## config.mk

```make
export PLATFORM = asap7
export DESIGN_NAME = max_part_err_monitor_flat
export DESIGN_NICKNAME = d
export VERILOG_FILES = /design/src/rtl/max_part_err_pkg.sv /design/src/rtl/max_part_err_if.sv /design/src/rtl/max_part_err_diff.sv /design/src/rtl/max_part_err_monitor.sv /design/src/flat_wrapper.sv
export SDC_FILE = /design/constraint.sdc
export NUM_CORES = 1
export LEC_CHECK = 0
export ABC_AREA = 1
export BUFFER_PORTS_ARGS = -buffer_cell BUFx2_ASAP7_75t_R
export CORE_UTILIZATION = 55
export CORNER = TC
export CTS_CLUSTER_DIAMETER = 40
export DETAILED_ROUTE_END_ITERATION = 16
export GPL_TIMING_DRIVEN = 0
export PLACE_DENSITY_LB_ADDON = 0.3
export SLEW_MARGIN = 20
export SYNTH_ARGS = -nofsm -noshare
export SYNTH_HDL_FRONTEND = slang
export SYNTH_SLANG_ARGS = --single-unit
```

## constraint.sdc

```tcl
# times in ps, capacitances in fF
create_clock -name clk -period 920 [get_ports clk]
set_input_delay 92 -clock clk [delete_from_list [all_inputs] [get_ports clk]]
set_output_delay 92 -clock clk [all_outputs]
set_load 0.5 [all_outputs]
```

## src/rtl/max_part_err_pkg.sv

```systemverilog
// Shared types, defaults and helpers for the max-partition error monitor.
// Holds the FSM state encoding and a saturating adder.
package max_part_err_pkg;

    localparam int DEF_OUT_W   = 5;
    localparam int DEF_CNT_W   = 32;
    localparam int DEF_WIN_LEN = 1024;

    typedef enum logic {
        RUN  = 1'b0,
        HOLD = 1'b1
    } state_e;

    // Sum clamps at lim; callers keep a <= lim.
    function automatic logic [63:0] sat_add(
        input logic [63:0] a,
        input logic [63:0] b,
        input logic [63:0] lim
    );
        logic [64:0] s;
        s = {1'b0, a} + {1'b0, b};
        return (s > {1'b0, lim}) ? lim : s[63:0];
    endfunction

endpackage

```

## src/rtl/max_part_err_if.sv

```systemverilog
// Sample-in / result-out bundle for the error monitor.
// slave is the monitor side, master the producer/consumer side.
interface max_part_err_if
    import max_part_err_pkg::*;
#(
    parameter int OUT_W = DEF_OUT_W,
    parameter int CNT_W = DEF_CNT_W
);

    logic                   in_valid;
    logic                   in_ready;
    logic [OUT_W-1:0]       approx_w;
    logic [OUT_W-1:0]       exact_w;
    logic                   res_valid;
    logic                   res_ready;
    logic [CNT_W-1:0]       res_mism;
    logic [CNT_W-1:0]       res_ham;
    logic [CNT_W-1:0]       res_sae;
    logic [OUT_W-1:0]       res_maxe;
    logic [OUT_W*CNT_W-1:0] res_bitcnt;

    modport master (
        output in_valid, approx_w, exact_w, res_ready,
        input  in_ready, res_valid, res_mism, res_ham,
        input  res_sae, res_maxe, res_bitcnt
    );

    modport slave (
        input  in_valid, approx_w, exact_w, res_ready,
        output in_ready, res_valid, res_mism, res_ham,
        output res_sae, res_maxe, res_bitcnt
    );

endinterface

```

## src/rtl/max_part_err_diff.sv

```systemverilog
// Stage 1: registers per-sample mismatch, Hamming distance,
// absolute error and flip vector, plus valid and window-last tags.
module max_part_err_diff
    import max_part_err_pkg::*;
#(
    parameter int OUT_W = DEF_OUT_W,
    parameter int HW    = $clog2(DEF_OUT_W + 1)
) (
    input  logic             clk,
    input  logic             rst_n,
    input  logic             vld_i,
    input  logic             last_i,
    input  logic [OUT_W-1:0] a_i,
    input  logic [OUT_W-1:0] e_i,
    output logic             vld_o,
    output logic             last_o,
    output logic             mism_o,
    output logic [HW-1:0]    ham_o,
    output logic [OUT_W-1:0] ae_o,
    output logic [OUT_W-1:0] flip_o
);

    logic             vld_q, last_q, mism_q;
    logic             mism_d;
    logic [HW-1:0]    ham_q, ham_d;
    logic [OUT_W-1:0] ae_q, ae_d;
    logic [OUT_W-1:0] flip_q, flip_d;
    logic [OUT_W:0]   wide;

    always_comb begin
        flip_d = a_i ^ e_i;
        mism_d = |flip_d;
        ham_d  = '0;
        for (int i = 0; i < OUT_W; i++) begin
            ham_d = ham_d + HW'(flip_d[i]);
        end
        if (a_i >= e_i) begin
            wide = {1'b0, a_i} - {1'b0, e_i};
        end else begin
            wide = {1'b0, e_i} - {1'b0, a_i};
        end
        ae_d = wide[OUT_W-1:0];
    end

    always_ff @(posedge clk or negedge rst_n) begin
        if (!rst_n) begin
            vld_q  <= 1'b0;
            last_q <= 1'b0;
            mism_q <= 1'b0;
            ham_q  <= '0;
            ae_q   <= '0;
            flip_q <= '0;
        end else begin
            vld_q  <= vld_i;
            last_q <= last_i;
            mism_q <= mism_d;
            ham_q  <= ham_d;
            ae_q   <= ae_d;
            flip_q <= flip_d;
        end
    end

    assign vld_o  = vld_q;
    assign last_o = last_q;
    assign mism_o = mism_q;
    assign ham_o  = ham_q;
    assign ae_o   = ae_q;
    assign flip_o = flip_q;

endmodule

```

## src/rtl/max_part_err_monitor.sv

```systemverilog
// Windowed QoR error statistics for the partitioned approximate max.
// ERR_BITCNT_EN builds the per-bit flip counters behind res_bitcnt.
module max_part_err_monitor
    import max_part_err_pkg::*;
#(
    parameter int OUT_W   = DEF_OUT_W,
    parameter int CNT_W   = DEF_CNT_W,
    parameter int WIN_LEN = DEF_WIN_LEN
) (
    input logic            clk,
    input logic            rst_n,
    max_part_err_if.slave  bus
);

    localparam int AW = $clog2(WIN_LEN);
    localparam int HW = $clog2(OUT_W + 1);
    localparam logic [63:0]   SAT  = 64'({CNT_W{1'b1}});
    localparam logic [AW-1:0] LAST = AW'(WIN_LEN - 1);

    state_e           state_q, state_d;
    logic [AW-1:0]    cnt_q, cnt_d;
    logic             rdy, accept, at_last, blocked;

    logic             s1_vld, s1_last, s1_mism;
    logic [HW-1:0]    s1_ham;
    logic [OUT_W-1:0] s1_ae, s1_flip;

    logic [CNT_W-1:0] mism_acc_q, ham_acc_q, sae_acc_q;
    logic [CNT_W-1:0] mism_acc_d, ham_acc_d, sae_acc_d;
    logic [OUT_W-1:0] maxe_acc_q, maxe_acc_d;
    logic [CNT_W-1:0] mism_sum, ham_sum, sae_sum;
    logic [OUT_W-1:0] maxe_new;

    logic             res_valid_q, res_valid_d, load;
    logic [CNT_W-1:0] res_mism_q, res_ham_q, res_sae_q;
    logic [CNT_W-1:0] res_mism_d, res_ham_d, res_sae_d;
    logic [OUT_W-1:0] res_maxe_q, res_maxe_d;

    // Last sample waits unless the result slot is free or freeing now.
    assign at_last = (cnt_q == LAST);
    assign blocked = at_last && res_valid_q && !bus.res_ready;

    always_comb begin
        state_d = state_q;
        rdy     = 1'b0;
        unique case (state_q)
            RUN: begin
                rdy = !blocked;
                if (blocked) begin
                    state_d = HOLD;
                end
            end
            HOLD: begin
                if (bus.res_ready) begin
                    state_d = RUN;
                end
            end
        endcase
    end

    assign accept = bus.in_valid && rdy;

    always_comb begin
        cnt_d = cnt_q;
        if (accept) begin
            cnt_d = at_last ? '0 : cnt_q + 1'b1;
        end
    end

    max_part_err_diff #(
        .OUT_W (OUT_W),
        .HW    (HW)
    ) u_diff (
        .clk    (clk),
        .rst_n  (rst_n),
        .vld_i  (accept),
        .last_i (accept && at_last),
        .a_i    (bus.approx_w),
        .e_i    (bus.exact_w),
        .vld_o  (s1_vld),
        .last_o (s1_last),
        .mism_o (s1_mism),
        .ham_o  (s1_ham),
        .ae_o   (s1_ae),
        .flip_o (s1_flip)
    );

    assign load = s1_vld && s1_last;

    always_comb begin
        mism_sum = CNT_W'(sat_add(64'(mism_acc_q), 64'(s1_mism), SAT));
        ham_sum  = CNT_W'(sat_add(64'(ham_acc_q), 64'(s1_ham), SAT));
        sae_sum  = CNT_W'(sat_add(64'(sae_acc_q), 64'(s1_ae), SAT));
        maxe_new = (s1_ae > maxe_acc_q) ? s1_ae : maxe_acc_q;

        mism_acc_d = mism_acc_q;
        ham_acc_d  = ham_acc_q;
        sae_acc_d  = sae_acc_q;
        maxe_acc_d = maxe_acc_q;
        if (s1_vld) begin
            mism_acc_d = s1_last ? '0 : mism_sum;
            ham_acc_d  = s1_last ? '0 : ham_sum;
            sae_acc_d  = s1_last ? '0 : sae_sum;
            maxe_acc_d = s1_last ? '0 : maxe_new;
        end

        res_mism_d  = load ? mism_sum : res_mism_q;
        res_ham_d   = load ? ham_sum : res_ham_q;
        res_sae_d   = load ? sae_sum : res_sae_q;
        res_maxe_d  = load ? maxe_new : res_maxe_q;
        res_valid_d = load || (res_valid_q && !bus.res_ready);
    end

    always_ff @(posedge clk or negedge rst_n) begin
        if (!rst_n) begin
            state_q     <= RUN;
            cnt_q       <= '0;
            mism_acc_q  <= '0;
            ham_acc_q   <= '0;
            sae_acc_q   <= '0;
            maxe_acc_q  <= '0;
            res_valid_q <= 1'b0;
            res_mism_q  <= '0;
            res_ham_q   <= '0;
            res_sae_q   <= '0;
            res_maxe_q  <= '0;
        end else begin
            state_q     <= state_d;
            cnt_q       <= cnt_d;
            mism_acc_q  <= mism_acc_d;
            ham_acc_q   <= ham_acc_d;
            sae_acc_q   <= sae_acc_d;
            maxe_acc_q  <= maxe_acc_d;
            res_valid_q <= res_valid_d;
            res_mism_q  <= res_mism_d;
            res_ham_q   <= res_ham_d;
            res_sae_q   <= res_sae_d;
            res_maxe_q  <= res_maxe_d;
        end
    end

`ifdef ERR_BITCNT_EN
    logic [OUT_W-1:0][CNT_W-1:0] bc_acc_q, bc_acc_d;
    logic [OUT_W-1:0][CNT_W-1:0] bc_res_q, bc_res_d;
    logic [OUT_W-1:0][CNT_W-1:0] bc_sum;

    always_comb begin
        for (int i = 0; i < OUT_W; i++) begin
            bc_sum[i] = CNT_W'(sat_add(64'(bc_acc_q[i]),
                                       64'(s1_flip[i]), SAT));
        end
        bc_acc_d = bc_acc_q;
        if (s1_vld) begin
            bc_acc_d = s1_last ? '0 : bc_sum;
        end
        bc_res_d = load ? bc_sum : bc_res_q;
    end

    always_ff @(posedge clk or negedge rst_n) begin
        if (!rst_n) begin
            bc_acc_q <= '0;
            bc_res_q <= '0;
        end else begin
            bc_acc_q <= bc_acc_d;
            bc_res_q <= bc_res_d;
        end
    end

    assign bus.res_bitcnt = bc_res_q;
`else
    logic unused_flip;
    assign unused_flip    = ^s1_flip;
    assign bus.res_bitcnt = '0;
`endif

    assign bus.in_ready  = rdy;
    assign bus.res_valid = res_valid_q;
    assign bus.res_mism  = res_mism_q;
    assign bus.res_ham   = res_ham_q;
    assign bus.res_sae   = res_sae_q;
    assign bus.res_maxe  = res_maxe_q;

endmodule

```

## src/flat_wrapper.sv

```systemverilog
// flat-port wrapper written by rule: the top's interface ports become plain ports
module max_part_err_monitor_flat import max_part_err_pkg::*;
#(
    parameter int OUT_W   = DEF_OUT_W,
    parameter int CNT_W   = DEF_CNT_W,
    parameter int WIN_LEN = DEF_WIN_LEN
)
  (clk, rst_n, bus_in_valid, bus_approx_w, bus_exact_w, bus_res_ready, bus_in_ready, bus_res_valid, bus_res_mism, bus_res_ham, bus_res_sae, bus_res_maxe, bus_res_bitcnt);
  max_part_err_if #(.OUT_W(OUT_W), .CNT_W(CNT_W)) bus_i ();
  input logic clk;
  input logic rst_n;
  input wire logic [$bits(bus_i.in_valid)-1:0] bus_in_valid;
  input wire logic [$bits(bus_i.approx_w)-1:0] bus_approx_w;
  input wire logic [$bits(bus_i.exact_w)-1:0] bus_exact_w;
  input wire logic [$bits(bus_i.res_ready)-1:0] bus_res_ready;
  output wire logic [$bits(bus_i.in_ready)-1:0] bus_in_ready;
  output wire logic [$bits(bus_i.res_valid)-1:0] bus_res_valid;
  output wire logic [$bits(bus_i.res_mism)-1:0] bus_res_mism;
  output wire logic [$bits(bus_i.res_ham)-1:0] bus_res_ham;
  output wire logic [$bits(bus_i.res_sae)-1:0] bus_res_sae;
  output wire logic [$bits(bus_i.res_maxe)-1:0] bus_res_maxe;
  output wire logic [$bits(bus_i.res_bitcnt)-1:0] bus_res_bitcnt;
  assign bus_i.in_valid = bus_in_valid;
  assign bus_i.approx_w = bus_approx_w;
  assign bus_i.exact_w = bus_exact_w;
  assign bus_i.res_ready = bus_res_ready;
  assign bus_in_ready = bus_i.in_ready;
  assign bus_res_valid = bus_i.res_valid;
  assign bus_res_mism = bus_i.res_mism;
  assign bus_res_ham = bus_i.res_ham;
  assign bus_res_sae = bus_i.res_sae;
  assign bus_res_maxe = bus_i.res_maxe;
  assign bus_res_bitcnt = bus_i.res_bitcnt;
  max_part_err_monitor #(.OUT_W(OUT_W), .CNT_W(CNT_W), .WIN_LEN(WIN_LEN)) u_core (.clk(clk), .rst_n(rst_n), .bus(bus_i));
endmodule
```

==> metrics.cfg, run 1 <==
[cts]
cts_setup_buffers=0
clockBufferDepth=3
htree_levels=1
numCtsBuffers=28
cts_tree=done
cts_resized=0
insertion_delay_ps=104
clockRootBuffer=BUFx4
path_clk_slew_ps=15
clock_sinks=225

[cells_and_area]
seqCellArea_um2=85.29
multi_input_area_um2=101.6
drive_gt1_share_pct=24.19
num_antenna_cells=0
syn2layout_area_growth_pct=17.94
final_nets=2187
fin_area_um2=252.6
nFillCells=2067
layout.cells.non_filler=2331

[sta]
fmax_ghz=2.231
finalSetupTns_ps=0
setup_viol=0
slew_headroom_pct=65.98
timing.final.crit_share_pct=48.73
drv_slew=0
rsz0062_at_grt=no
layout_min_cycle_time_ps=448.3
fin_skew_ps=9.056
worst_pin_slew_ps=108.9
final_hold_viol_count=0
holdWs_ps=8.695

[worst_setup_path]
crit_family=simple AND/OR/NAND/NOR gates
crit_buf_inv=1
cp-startpoint=u_core.cnt_q[0]$_DFFE_PN0P_
critPathMostFrequentCell=NOR2x2
crit_fanout=6
cpPeakStageDelay_ps=78
worstPathArrival_ps=356
worstSetupPathType=reg -> out
rr_startpoint=u_core.mism_acc_q[0]$_DFFE_PN0P_
end_kind=output port
cp-start-kind=register
worstPathRequired_ps=828
path_cells=NOR2x2 -> NAND2x1 -> NOR2x2 -> AND4x1 -> AOI21x1 -> BUFx2
critPathSlowestCell=DFFASRHQNx1

[routing]
vias=14690
drc=0
m3_length_um=2201
wl_per_cell_um=1.815
ant_nets=0
route.m4.wl_um=407
via_per_inst=6.300
wirelength_um=4231
first_iter_violations=252
first_pass_iters=4
wl_m2_um=1476

[global_routing]
grt_pass1_wl_um=6832
track_usage_pct=10.78
grt_max_degree=67
grt_pass1_vias=13890
grt_overflow=0

[power]
vdd_drop_max_v=0.001530
power_density_nw_per_um2=2858
leakage_uw=0.1975

[synthesis]
async_flop_share_pct=100.0
syn_area_um2=214.2
ys_warn_count=1
synth.distinct_cells=40
ys_seq_area_share_pct=39.82
synth_cells=1635
synth_flop_cell=DFFASRHQNx1
ys_ff_latch=225
synth_area_per_cell_um2=0.1310

[floorplan]
chipHeight_um=21.73
coreArea_um2=382.1
rows=72
io_pins=277
initial_core_util_pct=56.06
die_x_um=21.73
dieArea_um2=472.4

[placement]
portBuffers=116
placed_cell_area_um2=245.0
dp_hpwl_um=3361
gp_congestion=0.5835
dp.cells=2281

[min_path]
hp-class=in -> async

[status]
status=completed

[flow_run]
maxCapViolations=0

==> layout make-up <==
class	instances	area share (%)
plain buffers	218	6.562
repair buffers	121	3.965
clock buffers	46	2.880
multi-input cells	947	40.22
clock inverters	2	0.06926
well taps	144	1.662
inverters	243	4.213
flip-flops and latches	225	33.76
tie cells	385	6.666
==> per-stage QoR <==
stage / power [uW] / utilization, % / setup slack, ps
2_1_floorplan: 441.0 / - / 595.2
6_report: 721.9 / 66.11 / 471.7
3_5_place_dp: 471.1 / 64.12 / 562.4
3_3_place_gp: 465.8 / 63.75 / 404.7
4_1_cts: 722.7 / 66.11 / 465.9
5_1_grt: 746.8 / 66.11 / 454.1
==> synthesized netlist by cell type (3+ instances only) <==
cell type,n,area (um2)
FAx1,4,0.8165
BUFx3,5,0.4374
NAND2x2,3,0.4374
XNOR2x2,10,1.604
OR3x1,12,1.050
OAI22x1,17,2.479
BUFx6f,4,0.5832
OR4x1,6,0.6124
OAI21x1,152,17.73
NOR2x1,203,17.76
XOR2x2,48,7.698
BUFx2,205,14.94
AOI21x1,138,16.10
INVx1,242,10.59
OA21x2,13,1.327
OR2x2,26,2.274
NOR3x1,3,0.4811
AND3x1,26,2.274
AO21x1,29,2.537
AOI22x1,4,0.5832
DFFASRHQNx1,225,85.29
NAND3x1,24,3.849
AND2x2,25,2.187
AND4x1,7,0.7144
AO22x1,3,0.3937
NAND2x1,175,15.31
NOR2x2,10,1.458
==> power by group <==
part | total [uW] | internal [uW] | leakage, uW | switching (uW)
Sequential | 237 | 210 | 0.0329 | 26.4
Combinational | 232 | 98.1 | 0.155 | 134
Clock | 253 | 150 | 0.00994 | 103
==> state kept, by name, summed over array words and instances (netlist names) <==
register              count
u_core.state_q            1
u_core.bus.res_sae       32
u_core.u_diff.vld_o       1
u_core.ham_acc_q         32
u_core.bus.res_maxe       5
u_core.u_diff.ham_o       3
u_core.bus.res_mism      32
u_core.maxe_acc_q         5
u_core.mism_acc_q        32
u_core.cnt_q             10
u_core.u_diff.mism_o      1
u_core.sae_acc_q         32
u_core.u_diff.last_o      1
u_core.bus.res_ham       32
u_core.u_diff.ae_o        5
u_core.bus.res_valid      1
==> worst paths after layout <==
path / end / slack, ps / depth (start not counted)
setup / recovery: bus_in_ready / 472 / 6
setup reg to reg: u_core.bus.res_mism[9]$_DFFE_PN0P_ / 560 / 11
max in group asynchronous: u_core.bus.res_ham[28]$_DFFE_PN0P_ / 749 / 4
min in group clk: u_core.state_q$_DFF_PN0_ / 17 / 3
hold reg to reg: u_core.bus.res_mism[12]$_DFFE_PN0P_ / 56 / 1
hold / removal: u_core.bus.res_mism[17]$_DFFE_PN0P_ / 9 / 2
==> metal layers <==
| layer | track usage [%] | part of all wire [%] |
|---|---|---|
| M2 | 24.18 | 35 |
| M3 | 23.17 | 52 |
| M4 | 2.876 | 9.6 |
| M5 | 2.260 | 3.5 |
| M6 | 0 | 0 |
| M7 | 0 | 0 |
==> cell families after synthesis <==
| family | count (synthesis) | share of synthesized area [%] |
|---|---|---|
| AO/OA/AOI/OAI | 361 | 19.63 |
| XOR/XNOR | 58 | 4.343 |
| adder cells (fa/ha/maj) | 4 | 0.3812 |
| buffers and inverters | 461 | 12.71 |
| flip-flops | 225 | 39.82 |
| other | 2 | 0.04084 |
| AND/OR/NAND/NOR | 524 | 23.08 |
==> layout by cell type, fill, tap and decap left out, types with 2 or more instances in the layout <==
master,instances
BUFx2,330
INVx1,242
DFFASRHQNx1,225
TIEHIx1,225
NOR2x1,203
NAND2x1,175
TIELOx1,160
OAI21x1,152
AOI21x1,138
XOR2x2,48
BUFx8,35
AO21x1,29
AND3x1,26
OR2x2,26
AND2x2,25
NAND3x1,24
OAI22x1,17
OA21x2,13
OR3x1,12
XNOR2x2,10
NOR2x2,10
AND4x1,7
OR4x1,6
BUFx3,5
AOI22x1,4
BUFx6f,4
FAx1,4
BUFx24,4
AO22x1,3
NOR3x1,3
NAND2x2,3
BUFx4,3
NAND3x2,2
BUFx4f,2
AOI211x1,2
==> repair_timing <==
action	CTS	global route
setup endpoints to repair	0	0
hold buffers	2	0
hold endpoints to repair	34	0
Note: power is estimated with default switching activity, not from simulation.
==> inputs of run 2 (changes only) <==
Clock period 920 ps to 457 ps, I/O delays scaled along.
==> run 2 against run 1 <==
  * Hold slack worse by 2.8 ps
  * Wire length up 0.38%
  * Clock skew down 0.53 ps
  * Worst setup slack worse by 420 ps
  * Die area unchanged
  * Final area up 0.55%
  * First-iteration DRC count down 3.2%
  * Cell count up 0.82%
  * Total power up 100%
  * Count of clock-buffer cells in the layout unchanged
  * Critical path type unchanged
==> metrics.cfg, run 2 (synthesis results as in run 1) <==
[global_routing]
grt_pass1_vias=13960  ; +0.54%
grt_pass1_wl_um=6867  ; +0.51%
track_usage_pct=10.83  ; +0.049 points
grt_overflow=0  ; unchanged
grt_max_degree=67  ; unchanged

[cts]
path_clk_slew_ps=15  ; about the same
clockBufferDepth=3  ; unchanged
insertion_delay_ps=103  ; about the same
cts_tree=done
numCtsBuffers=28  ; unchanged
clock_sinks=225  ; unchanged
clockRootBuffer=BUFx4
htree_levels=1  ; unchanged

[worst_setup_path]
rr_endpoint=u_core.bus.res_sae[16]$_DFFE_PN0P_
worstPathArrival_ps=356  ; about the same
worstSetupPathType=reg -> out
cp-start-kind=register
end_kind=output port
worstPathRequired_ps=411  ; -417 ps
rrSetupSlack_ps=97  ; -463 ps
endpoint=bus_in_ready
rr_worst_depth=9  ; -2
rr_startpoint=u_core.u_diff.ae_o[1]$_DFF_PN0_
crit_fanout=6  ; unchanged
cp-startpoint=u_core.cnt_q[0]$_DFFE_PN0P_

[power]
p_clk_share_pct=35.0  ; about the same
vdd_drop_max_v=0.003083  ; +100%
power_frac_comb_pct=32.3  ; +0.2 points
power.internal_uw=925.0  ; +100%
sw_frac_of_total_pct=36.45  ; -0.039 points
p_seq_share_pct=32.7  ; about the same
power_density_nw_per_um2=5732  ; +100%
leakage_uw=0.1989  ; +0.71%
switchingPower_uw=530.7  ; +100%

[min_path]
hp-class=in -> reg
min_delay_path_depth=3

[routing]
wirelength_um=4247  ; +0.38%
via_per_inst=6.283  ; -0.27%
first_pass_iters=4  ; unchanged
ant_nets=0  ; unchanged
wl_per_cell_um=1.807  ; -0.43%
first_iter_violations=244  ; -3.2%
drc=0  ; unchanged
vias=14770  ; +0.54%

[sta]
worst_pin_slew_ps=157.5  ; +48.67 ps
fmax_ghz=2.488
holdWs_ps=5.866  ; -2.829 ps
final_hold_viol_count=0  ; unchanged
rsz0062_at_grt=no
layout_min_cycle_time_ps=402.0
fin_skew_ps=8.525  ; -0.5312 ps
timing.final.crit_share_pct=87.96
fin_ws_ps=55.02  ; -416.7 ps
drv_slew=0  ; unchanged
setup_viol=0  ; unchanged
slew_headroom_pct=50.77  ; -15 points

[placement]
dp_hpwl_um=3361  ; unchanged
portBuffers=116  ; unchanged
placed_cell_area_um2=245.0  ; unchanged
place_ws_ps=99.42  ; -463.0 ps
gp_congestion=0.5835  ; unchanged

[cells_and_area]
final_common_cell=BUFx2
syn2layout_area_growth_pct=18.58
fin_area_um2=254.0  ; +0.55%
num_antenna_cells=0  ; unchanged
final_cell_mix=349 x BUFx2, 242 x INVx1, 225 x DFFASRHQNx1, 225 x TIEHIx1, 203 x NOR2x1
nFillCells=2050  ; -0.82%
final_nets=2206  ; +0.87%
drive_gt1_share_pct=24.84  ; +0.65 points

[floorplan]
rows=72  ; unchanged
io_pins=277  ; unchanged
dieArea_um2=472.4  ; unchanged
die_x_um=21.73  ; unchanged
coreArea_um2=382.1  ; unchanged
chipHeight_um=21.73  ; unchanged
initial_core_util_pct=56.06  ; unchanged

[status]
status=completed

[flow_run]
maxCapViolations=0  ; unchanged

run 2: cell types whose count changed in the layout (fill, tap and decap cells not counted), sizes merged:
cell / previous run / this run
BUF: 385 / 404
run 2: cell type report:
type,instances,area (um2),area share [%]
flip-flops and latches,225,85.29,33.58
clock inverters,2,0.1750,0.06888
well taps,144,4.199,1.653
plain buffers,218,16.58,6.527
multi-input cells,947,101.6,40.00
tie cells,385,16.84,6.630
inverters,243,10.64,4.190
repair buffers,140,11.40,4.489
clock buffers,46,7.275,2.864
run 2: worst min-delay path by stage:
stage / start / to
global route: bus_exact_w[3] / u_core.u_diff.ae_o[3]$_DFF_PN0_
detailed placement: rst_n / u_core.bus.res_mism[22]$_DFFE_PN0P_
global placement: u_core.bus.res_mism[15]$_DFFE_PN0P_ / u_core.bus.res_mism[15]$_DFFE_PN0P_
floorplan: rst_n / u_core.bus.res_ham[0]$_DFFE_PN0P_
CTS: bus_exact_w[1] / u_core.u_diff.ae_o[1]$_DFF_PN0_
finish: bus_exact_w[3] / u_core.u_diff.ae_o[3]$_DFF_PN0_
run 2: metrics by stage:
stage	util (%)	cells	setup TNS (ps)	total power, uW
after global routing	66.47	2350	0	1507
after detailed placement	64.12	2281	0	948.3
after floorplan	-	2018	0	887.7
after global placement	63.75	2278	-701.5	937.6
after CTS	66.43	2348	0	1457
final	66.47	2350	0	1456
run 2: power by group through the flow:
stage                     Combinational [uW]  Clock, uW  Sequential [uW]
final                                    470        509              477
after detailed placement                 463          0              485
after global routing                     493        534              479
after floorplan                          409          0              479
after global placement                   453          0              485
after CTS                                467        514              477
run 2: worst max-delay path: stages, from the launching register on:
cell and delay (ps):
DFFASRHQNx1 78, NOR2x2 24, NAND2x1 25, NOR2x2 24
AND4x1 44, AOI21x1 28, BUFx2 29
run 2: routing by layer:
| layer | routed length [um] | share of wire (%) | GRT usage (%) | vias up |
|---|---|---|---|---|
| M4 | 405 | 9.5 | 2.860 | 206 |
| M1 | - | - | - | 5653 |
| M7 | 0 | 0 | 0 | - |
| M6 | 0 | 0 | 0 | 0 |
| M3 | 2215 | 52 | 23.31 | 875 |
| M5 | 147 | 3.5 | 2.277 | 0 |
| M2 | 1478 | 35 | 24.27 | 8031 |
run 2: what timing repair did:
| item | in CTS | in global routing |
|---|---|---|
| hold buffers | 19 | 2 |
| gates resized for setup | 0 | 0 |
| endpoints found under the hold margin | 167 | 1 |
| setup buffers | 0 | 0 |
| setup endpoints to repair | 0 | 0 |
==> inputs of run 3 (changes only) <==
Settings changed: CORE_MARGIN from default to 1.5, PLACE_DENSITY from default to 0.79, PLACE_DENSITY_LB_ADDON 0.3 to default.
==> run 3 against run 2 <==
  * Non-clock buffer count increased by 1
  * Hold slack improved by 2.5 ps
  * Cell count about the same
  * Clock power decreased by 8.3%
  * Via count about the same
  * Combinational power about the same
  * Clock skew decreased by 0.80 ps
  * Register-to-register slack about the same
  * Worst setup slack improved by 1.1 ps
  * Critical path type unchanged
  * Largest power group is now registers
==> metrics.cfg, run 3 (synthesis results as in run 1) <==
[status]
status=completed

[global_routing]
grt_use_m4_pct=3.547  ; +0.69 points
top_usage_layer=M3
m2_usage_pct=22.56  ; -1.7 points
grt_pass1_wl_um=7091  ; +3.3%
grt_overflow=0  ; unchanged
grt_max_degree=78  ; +16%
grt.m3_usage_pct=22.61  ; -0.71 points
grt_pass1_vias=14110  ; +1.1%
track_usage_pct=10.40  ; -0.43 points

[floorplan]
io_pins=277  ; unchanged
dieArea_um2=516.8  ; +9.4%
rows=72  ; unchanged
initial_core_util_pct=55.90  ; -0.15 points
die_x_um=22.73  ; +4.6%
coreArea_um2=383.2  ; +0.27%
chipHeight_um=22.73  ; +4.6%

[cts]
cts_tree=done
clockRootBuffer=BUFx4
insertion_delay_ps=102  ; about the same
clockBufferDepth=3  ; unchanged
numCtsBuffers=27  ; -3.6%
clock_sinks=225  ; unchanged
path_clk_slew_ps=16  ; about the same
htree_levels=1  ; unchanged

[routing]
via_per_inst=6.292  ; +0.14%
ant_nets=0  ; unchanged
wl_per_cell_um=1.908  ; +5.6%
first_pass_iters=4  ; unchanged
wirelength_um=4482  ; +5.5%
drc=0  ; unchanged
vias=14780  ; +0.095%
first_iter_violations=307  ; +26%

[worst_setup_path]
cp-start-kind=register
worstPathRequired_ps=411  ; about the same
worstSetupPathType=reg -> out
crit_fanout=6  ; unchanged
end_kind=output port
worstPathArrival_ps=355  ; about the same

[min_path]
hp-class=in -> reg

[sta]
worst_pin_slew_ps=172.7  ; +15.20 ps
fmax_ghz=2.494  ; +0.27%
setup_viol=0  ; unchanged
slew_headroom_pct=46.02  ; -4.7 points
layout_min_cycle_time_ps=400.9  ; -1.095 ps
rsz0062_at_grt=no
drv_slew=0  ; unchanged
fin_skew_ps=7.725  ; -0.7995 ps
final_hold_viol_count=0  ; unchanged
timing.final.crit_share_pct=87.72  ; -0.24 points

[cells_and_area]
final_nets=2206  ; unchanged
syn2layout_area_growth_pct=18.24
fin_util_pct=66.10  ; -0.38 points
final_cell_mix=353 x BUFx2, 242 x INVx1, 225 x DFFASRHQNx1, 225 x TIEHIx1, 203 x NOR2x1
num_antenna_cells=0  ; unchanged
final_common_cell=BUFx2
nFillCells=2064  ; +0.68%
drive_gt1_share_pct=24.81  ; -0.034 points
layout.cells.non_filler=2349  ; -0.043%

[flow_run]
maxCapViolations=0  ; unchanged

[power]
leakage_uw=0.1976  ; -0.62%
power_density_nw_per_um2=5592  ; -2.4%
vdd_drop_max_v=0.002465  ; -20%

[placement]
gp_congestion=0.5935  ; +1.7%
dp_hpwl_um=3565  ; +6.1%
portBuffers=116  ; unchanged
dp.cells=2281  ; unchanged

==> run 3: worst max-delay path, stage by stage, from the launching register on <==
cell and delay (ps):
DFFASRHQNx1 77, NOR2x2 23, NAND2x1 25, NOR2x2 24
AND4x1 44, AOI21x1 28, BUFx2 29
==> run 3: through the flow <==
| stage | hold WS (ps) | cell area (um2) | power [uW] | worst slack [ps] | TNS (ps) |
|---|---|---|---|---|---|
| floorplan | 24.54 | 230.9 | 887.7 | 132.2 | 0 |
| global placement | 56.80 | 243.6 | 939.2 | -16.48 | -877.8 |
| detailed placement | 54.98 | 245.0 | 949.7 | 100.9 | 0 |
| CTS | 0.1939 | 252.8 | 1417 | 50.23 | 0 |
| global route | 2.631 | 253.3 | 1471 | 35.57 | 0 |
| finish | 8.372 | 253.3 | 1416 | 56.11 | 0 |
==> run 3: final cells by class <==
type	instances	area (um2)	area share (%)
Inverter	243	10.64	4.203
Sequential cell	225	85.29	33.68
Clock buffer	45	6.561	2.591
Clock inverter	1	0.07290	0.02879
Tap cell	144	4.199	1.658
Timing Repair Buffer	141	11.47	4.531
Multi-Input combinational cell	947	101.6	40.11
Tie cell	385	16.84	6.649
Buffer	218	16.58	6.546
==> run 3: path summary, 6_finish.rpt <==
path                                                     start                                   to  slack (ps)  depth (start not counted)
min reg2reg                u_core.bus.res_mism[13]$_DFFE_PN0P_  u_core.bus.res_mism[13]$_DFFE_PN0P_          56                          1
min                                             bus_exact_w[2]     u_core.u_diff.ham_o[0]$_DFF_PN0_           8                          5
min in group asynchronous                                rst_n  u_core.bus.res_mism[14]$_DFFE_PN0P_          15                          5
max in group asynchronous                                rst_n     u_core.maxe_acc_q[4]$_DFFE_PN0P_         373                          5
max                                u_core.cnt_q[0]$_DFFE_PN0P_                         bus_in_ready          56                          6
max reg2reg                   u_core.mism_acc_q[0]$_DFFE_PN0P_   u_core.bus.res_mism[9]$_DFFE_PN0P_          97                         11
==> run 3: what timing repair did <==
item,4_1_cts,5_1_grt
hold endpoints to repair,187,6
hold buffers,16,6
endpoints found under the setup margin,0,0
resized for setup,0,0
setup buffers,0,0
==> run 3: power breakdown <==
group          internal, uW  switching [uW]
registers               424            52.1
clock network           265             202
logic                   200             273
==> run 3: routing by layer <==
metal / share of wire (%) / wire [um]
M7: 0 / 0
M6: 0 / 0
M5: 3.4 / 151
M4: 11 / 500
M3: 52 / 2309
M2: 34 / 1520
